### config.mk
export PLATFORM = ihp-sg13g2
export DESIGN_NAME = icache_sa
export DESIGN_NICKNAME = d
export VERILOG_FILES = /design/src/rtl/icache_sa.sv
export SDC_FILE = /design/constraint.sdc
export NUM_CORES = 2
export LEC_CHECK = 0
export BUFFER_PORTS_ARGS = -buffer_cell sg13g2_buf_4
export CAP_MARGIN = 5
export CORE_MARGIN = 20
export CORE_UTILIZATION = 63
export CTS_BUF_LIST = sg13g2_buf_8
export DETAILED_ROUTE_END_ITERATION = 12
export PLACE_DENSITY_LB_ADDON = 0.12
export SKIP_CTS_REPAIR_TIMING = 1
export SYNTH_ARGS = -nofsm -noshare
export SYNTH_HDL_FRONTEND = slang
export SYNTH_SLANG_ARGS = --single-unit
export TNS_END_PERCENT = 100
### constraint.sdc
create_clock -name clock -period 2.9 [get_ports clock]
set_clock_uncertainty 0.2 [all_clocks]
set_input_delay 0.435 -clock clock [delete_from_list [all_inputs] [get_ports clock]]
set_output_delay 0.435 -clock clock [all_outputs]
set_load 0.005 [all_outputs]
### src/rtl/icache_sa.sv
// Two-way set-associative instruction cache with LRU replacement and whole-cache flush.
// Optional perf counters (hit_count/miss_count) built when ICACHE_SA_PERF_EN is defined.
module icache_sa #(
    parameter int ADDR_WIDTH      = 32,
    parameter int SETS            = 8,
    parameter int WORDS_PER_BLOCK = 4
) (
    input  logic                                        clock,
    input  logic                                        reset,
    input  logic                                        fetch,
    input  logic [ADDR_WIDTH-1:0]                       address,
    input  logic                                        flush,
    output logic [31:0]                                 instruction,
    output logic                                        busywait,
    output logic                                        mem_read,
    output logic [ADDR_WIDTH-$clog2(WORDS_PER_BLOCK)-3:0] mem_address,
    input  logic [32*WORDS_PER_BLOCK-1:0]               mem_readdata,
    input  logic                                        mem_busywait
`ifdef ICACHE_SA_PERF_EN
    ,
    output logic [31:0]                                 hit_count,
    output logic [31:0]                                 miss_count
`endif
);
    localparam int OFF_W  = $clog2(WORDS_PER_BLOCK);
    localparam int IDX_W  = $clog2(SETS);
    localparam int TAG_W  = ADDR_WIDTH - IDX_W - OFF_W - 2;
    localparam int BLK_W  = 32 * WORDS_PER_BLOCK;
    localparam int OFF_WS = (OFF_W > 0) ? OFF_W : 1;

    typedef enum logic [1:0] {IDLE, MEM_READ, FILL, FLUSH} state_t;

    state_t state, next;

    logic [1:0][SETS-1:0] valid;
    logic [SETS-1:0]      lru;
    logic [TAG_W-1:0]     tags   [2][SETS];
    logic [BLK_W-1:0]     data_q [2][SETS];
    logic [BLK_W-1:0]     blk_q;
    logic                 flush_pending;

    logic [TAG_W-1:0]  tag;
    logic [IDX_W-1:0]  idx;
    logic [OFF_WS-1:0] offset;
    logic [1:0]        way_hit;
    logic              hit, hit_way, victim, flush_due;
    logic [BLK_W-1:0]  sel_blk;
    logic              unused;

    assign tag    = address[ADDR_WIDTH-1:IDX_W+OFF_W+2];
    assign idx    = address[IDX_W+OFF_W+1:OFF_W+2];
    assign unused = ^address[1:0];

    generate
        if (OFF_W > 0) begin : g_off
            assign offset = address[OFF_W+1:2];
        end else begin : g_nooff
            assign offset = '0;
        end
    endgenerate

    assign mem_address = address[ADDR_WIDTH-1:OFF_W+2];

    always_comb begin
        for (int w = 0; w < 2; w++)
            way_hit[w] = valid[w][idx] && (tags[w][idx] == tag);
    end

    assign hit       = fetch && (|way_hit);
    assign hit_way   = way_hit[1];
    assign sel_blk   = data_q[hit_way][idx];
    assign instruction = hit ? sel_blk[32*offset +: 32] : 32'd0;
    assign flush_due = flush || flush_pending;
    // Fill into an empty way first; only evict by LRU when the set is full.
    assign victim    = !valid[0][idx] ? 1'b0 : (!valid[1][idx] ? 1'b1 : lru[idx]);

    always_comb begin
        next     = state;
        busywait = 1'b1;
        mem_read = 1'b0;
        case (state)
            IDLE: begin
                busywait = flush_due || (fetch && !hit);
                if (flush_due)          next = FLUSH;
                else if (fetch && !hit) next = MEM_READ;
            end
            MEM_READ: begin
                mem_read = 1'b1;
                if (!mem_busywait) next = FILL;
            end
            FILL:    next = IDLE;
            FLUSH:   next = IDLE;
            default: next = IDLE;
        endcase
    end

    always_ff @(posedge clock) begin
        if (reset) begin
            state         <= IDLE;
            valid         <= '0;
            lru           <= '0;
            flush_pending <= 1'b0;
        end else begin
            state <= next;
            case (state)
                IDLE: if (hit) lru[idx] <= ~hit_way;
                MEM_READ: if (flush) flush_pending <= 1'b1;
                FILL: begin
                    valid[victim][idx] <= 1'b1;
                    lru[idx]           <= ~victim;
                    if (flush) flush_pending <= 1'b1;
                end
                FLUSH: begin
                    valid         <= '0;
                    lru           <= '0;
                    flush_pending <= 1'b0;
                end
                default: ;
            endcase
        end
    end

    // Tag/data storage needs no reset; valid bits gate every use.
    always_ff @(posedge clock) begin
        if (state == MEM_READ && !mem_busywait) blk_q <= mem_readdata;
        if (state == FILL && !reset) begin
            tags[victim][idx]   <= tag;
            data_q[victim][idx] <= blk_q;
        end
    end

`ifdef ICACHE_SA_PERF_EN
    always_ff @(posedge clock) begin
        if (reset) begin
            hit_count  <= '0;
            miss_count <= '0;
        end else begin
            if (state == IDLE && hit)         hit_count  <= hit_count + 32'd1;
            if (state == IDLE && next == MEM_READ) miss_count <= miss_count + 32'd1;
        end
    end
`endif
endmodule

# Yosys cells after proc, flatten, opt, wreduce, memory -nomap -nowiden
# Memory sizes are Yosys's and may differ from the RTL's.
# Cells that the tools add are included.
# word_totals
wordCells	94
mem_bits_ro	0
in_bits	165
reg_bits	155
memories	2
ram_bits	2448
latch_bits	0
# op_classes
muxes	42
n_shift	1
n_eq_ne	9
mul	0
n_addsub	0
magnitude_cmp	6
reduce_logical	24
div	0
bitwise	4
# mem_list
memory	depth	width	read_ports	rd_ports_with_merged_regs	write_ports	line_no	rtl
data_q	2	1024	1	0	1	38	logic [BLK_W-1:0] data_q [2][SETS];
tags	2	200	2	0	1	37	logic [TAG_W-1:0] tags [2][SETS];
# ops
op	n
2-to-1 mux 1024 bit	1
binary-select mux 128 bit (select 3 bit)	1
demux 128 bit (select 3 bit)	1
2-to-1 mux 128 bit	3
2-to-1 mux 200 bit	1
binary-select mux 25 bit (select 3 bit)	2
variable part select 128 x 8 -> 32 bit	1
2-to-1 mux 25 bit	5
demux 25 bit (select 3 bit)	1
equality test 25 bit	2
2-to-1 mux 32 bit	1
case mux 16 bit (2 select lines)	1
case mux 8 bit (3 select lines)	1
bitwise mux 8 bit	2
2-to-1 mux 8 bit	2
OR 16 bit	1
2-to-1 mux 1 bit	10
binary-select mux 1 bit (select 3 bit)	3
logical AND 1 bit	9
demux 8 bit (select 1 bit)	1
2-to-1 mux 2 bit	3
case mux 2 bit (3 select lines)	1
AND reduction 2 bit	3
OR reduction 2 bit	3
20 further kinds	27

# Longest topological paths before layout
# depth
depth_word	13
ltp_mapped	17

# Least setup slack after synthesis
# No wires, ideal clock.
# synth_path
path_type	input to output
start	input port address[6]
end	output port instruction[15]
setup_slack_ps	243
t_arrival_ps	2022
path_stages	14
n_path_buf	5
path_cell_list	buf_16 buf_16 buf_16 and2_1 mux2_1 a221oi_1 xnor2_1 nor4_1 nand4_1 nor4_2 buf_8 buf_4 mux2_1 nor2b_1
# synth_via
elab_chain_len	12
# synth_lines
element	line_no	rtl
from (decl)	11	input logic [ADDR_WIDTH-1:0] address,
inverter 3 -> 4 bit (implied by the code)	66, 71	
binary-select mux 25 bit (select 3 bit)	66	way_hit[w] = valid[w][idx] && (tags[w][idx] == tag);
2-to-1 mux 25 bit (implied by the code) (2 in series)	66	
equality test 25 bit	66	
logical AND 1 bit	66	
memory (2 x 1024 bit)	-	
binary-select mux 128 bit (select 3 bit)	71	assign sel_blk = data_q[hit_way][idx];
2-to-1 mux 128 bit (implied by the code) (2 in series)	71	
variable part select 128 x 8 -> 32 bit	72	assign instruction = hit ? sel_blk[32*offset +: 32] : 32'd0;
2-to-1 mux 32 bit *	72	
to (decl)	13	output logic [31:0] instruction,
# Mark *: on every way between the ends. The rest lies on a longest branch, timed or not. The select of a mux whose other input is x is not followed.

# Worst setup path after layout
# layout_path
start	input port address[6]
end	output port instruction[23]
# Same word-level chain as after synthesis.

==> metrics.md <==
| Metric | Value |
|---|---|
| Class of the most critical hold timing path | flop to flop |
| Most common library cell in the layout ignoring fill and taps | mux2_1 |
| H-tree levels | 6 |
| Slew at the pin with the worst max-slew slack | 599 ps |
| Post-detailed-route via-to-cell ratio | 6.46 |
| Pin count of the biggest net entering global routing | 17 |
| Cell area after technology mapping | 220000 um2 |
| Cell at the root of the clock tree | buf_8 |
| Number of buffers inserted during clock tree synthesis | 407 |
| Number of nets at the end of the flow | 13325 |
| Post-DRT Antenna Nets | 0 |
| DP Cell Count | 12587 |
| Setup slack at placement | -1090 ps |
| Register-to-Register Setup Slack | 280 ps |
| Final non-filler cell total | 13181 |
| Arr. time, crit path | 3010 ps |
| Final routed wire length divided by cell count | 41.6 um |
| Total global routing track utilization | 17.0% |
| Time the worst path needs with I/O delays and setup | 3640 ps |
| Number of hold violations in the final report | 0 |
| Synthesized instance count | 8857 |
| Yosys Warn Count | 1 |
| Highest fanout seen on the critical path | 8 |
| TritonCTS clock tree | done |
| Worst vdd rail ir drop | 5.77 mV |
| Antenna violations before repair | 10 |
| XOR/XNOR Fraction of Synth Area | 0.311% |
| Category of the worst setup path capture point | primary output |
| Count of input and output buffers | 224 |
| Initial core utilization | 63.6% |
| Total of flip-flops plus latches after synthesis | 2603 |
| Routed vias | 85158 |
| Crit path setup slack, layout | -742 ps |
| Max Fclk | 275 MHz |
| Vias in the first global route | 87853 |
| Bufs and invs on worst path | 9 |
| DPL Wire Length | 422000 um |
| Worst path most repeated cell | buf_8 |
| Maximum number of buffers from clock root to sink | 4 |
| Simple-gate share of the synthesized area | 3.33% |
| Max incr delay on CP | 230 ps |
| Number of detailed-route iterations in the first pass | 5 |
| Unique cell type count in the Yosys netlist | 42 |
| Max transition margin | 76.1% |
| Initial detailed-routing violation count | 6168 |
| Worst reg2reg path endpoint | state[0] |
| Die Y | 631 um |
| Dominant combinational cell family by area after synthesis | multiplexers |
| Amount of wire on Metal3 after detailed routing | 247000 um |
| Fraction of the yosys area taken by sequential cells | 58.1% |
| Count of final max-slew check failures | 0 |
| Clk Latency, worst-skew pair | 550 ps |
| Period Utilization, post-route | 126% |
| Setup repair after global routing missed its margin | true |
| Number of top-level design ports | 227 |
| Endpoint of the worst setup timing path | instruction[23] |
| Final-report setup violation count | 33 |
| R2R cell count | 14 |
| Die Wd | 631 um |
| Area used by multi-input combinational logic | 79500 um2 |
| LEAKAGE | 6960 nW |
| Clock sink count | 2603 |
| Required time of the worst setup path | 2270 ps |
| Site row count | 155 |
| Tap Count | 0 |
| Clock-pin slew of the registers on the worst-case setup and hold paths | 40 ps |
| Crit-path cells | buf_4 -> buf_2 -> buf_8 -> mux4_1 -> mux2_1 -> xnor2_1 -> buf_2 -> nand2_2 -> nor4_2 -> nand3_1 -> nor4_2 -> buf_8 -> o21ai_1 -> buf_8 -> buf_8 -> nor3_2 -> buf_8 -> buf_8 |
| Storage cell area | 128000 um2 |
| Final routed DRC violation total | 0 |
| Area growth from synthesis to layout | 22.5% |
| Syn_area_per_cell | 24.8 um2 |
| Violated checks | fanout limit, setup timing |
| Final wirelength | 549000 um |
| Global placer's final weighted congestion | 0.537 |
| DIE AREA | 398000 um2 |
| Fillers | 12636 |
| Number of violations of the max-capacitance limit | 0 |
| Number of cells on the critical path | 18 |
| Complex-gate fraction of the synthesized area | 6.01% |
| Total length of routed Metal4 wires | 31600 um |
| Global-route wire length before repair | 767000 um |
| Core footprint | 346000 um2 |
| Top_reg_cell synth | dfrbpq_1 |
| Cell at the slowest stage of the critical path | nor4_2 |
| Setup crit start | address[6] |
| Worst R2R Start | tags[1][26] |
| Total power after layout | 0.0910 W |
| Commonest non-fill, non-tap cells in the layout | mux2_1 (3023), tiehi (2603), dfrbpq_1 (2602) |
| Mux share of post-synthesis cell area | 26.5% |
| Class of the most critical setup path | primary input to primary output |
| Pins over their fanout limit | 2 |
| Power per cell area | 338 nW/um2 |
| Overall overflow remaining after global route | 0 |
| Share of final-layout standard cells stronger than drive strength 1 | 13.3% |
| Length of routed wiring on Metal2 | 268000 um |
| Startpoint type of the worst setup path | primary input |
| Status | complete, but fails checks |
| Crit-path leading delay family | buffers and inverters |
==> final cells by class <==
| class | instances | share of cell area [%] |
|---|---|---|
| multi-input cells | 5203 | 29.5 |
| repair buffers | 2324 | 12.3 |
| clock buffers | 425 | 3.72 |
| flip-flops and latches | 2603 | 47.4 |
| tie cells | 2603 | 7.02 |
| diodes | 2 | 0.00404 |
| inverters | 18 | 0.0391 |
| clock inverters | 3 | 0.00741 |
==> Yosys cell counts, types with 2 or more instances <==
master,number,share of area (%)
nand2b_1,102,0.42
and3_2,2,0.012
a21oi_1,297,1.2
nor2_1,170,0.56
a21o_1,23,0.13
o21ai_1,143,0.59
nor2b_1,43,0.18
nand3_1,97,0.40
nand3b_1,16,0.093
and2_1,55,0.23
buf_1,519,1.7
a22oi_1,673,3.3
buf_2,137,0.57
a221oi_1,111,0.73
or2_1,61,0.25
nor4_1,10,0.050
nor4_2,3,0.030
nor3_2,8,0.059
nand2_1,62,0.20
xnor2_1,28,0.19
buf_16,11,0.23
inv_1,16,0.040
buf_4,158,1.0
and3_1,7,0.040
nor2_2,3,0.015
or3_1,2,0.012
buf_8,207,2.2
mux4_1,84,1.5
xor2_1,19,0.13
nand4_1,125,0.62
nor3_1,17,0.070
mux2_1,3027,25
or4_1,4,0.026
dfrbpq_1,2603,58
and4_1,7,0.046
==> registers in the layout (all words and copies together) (netlist names) <==
register       flops
data_q          2048
tags             400
blk_q            128
valid             16
lru                8
state              2
flush_pending      1
==> worst reg2reg max path, stage delays in order (launching register included) <==
cell,delay [ps]
dfrbpq_2,190
mux4_1,200
mux2_1,130
xnor2_1,150
buf_2,130
nand2_2,70
nor4_2,140
nand3_1,160
nor4_2,230
buf_8,120
buf_1,90
or3_1,140
buf_1,90
a21oi_1,60
dlygate4sd3_1,400
==> how the worst min path moves through the flow <==
stage	from	endpoint	slack (ps)	depth (start not counted)
CTS	mem_readdata[30]	blk_q[30]	-240	2
floorplan	valid[11]	valid[11]	60	2
finish	valid[14]	valid[14]	90	2
global placement	valid[10]	valid[10]	70	2
detailed placement	valid[14]	valid[14]	80	2
global route	address[10]	tags[1][53]	6	3
==> layer usage <==
metal   vias to the layer above  track usage [%]  part of all wire (%)
Metal1                    40596                -                     -
Metal2                    41268             39.7                    49
Metal3                     3188             28.1                    45
Metal4                      106             1.29                   5.8
Metal5                        -            0.150                  0.35
==> power breakdown <==
| group | switching, W | internal (W) |
|---|---|---|
| clock | 0.00927 | 0.0108 |
| combinational | 0.00552 | 0.00545 |
| sequential | 0.00288 | 0.0571 |
==> metrics by stage <==
stage | instance area [um2] | hold WS [ps] | setup TNS, ps | util, %
final | 269000 | 93.0 | -20850 | 77.9
after detailed placement | 256000 | 76.9 | -1338140 | 74.1
after floorplan | 239000 | 61.3 | 0 | -
after global placement | 256000 | 70.7 | -1304820 | 74.1
after CTS | 266000 | -239 | -49240 | 77.0
after global routing | 269000 | 6.04 | -29130 | 77.9
==> kinds of logic (layout without fill, tap and decap cells) <==
kind of cell              Yosys count  after routing
other                               1           2605
AOI/OAI and AO/OA                1248           1248
buffers and inverters            1050           2770
xor gates and xnor gates           47             47
and+or+nand+nor                   797            797
muxes                            3111           3111
DFF                              2603           2603
(Power assumes the default switching activity.)
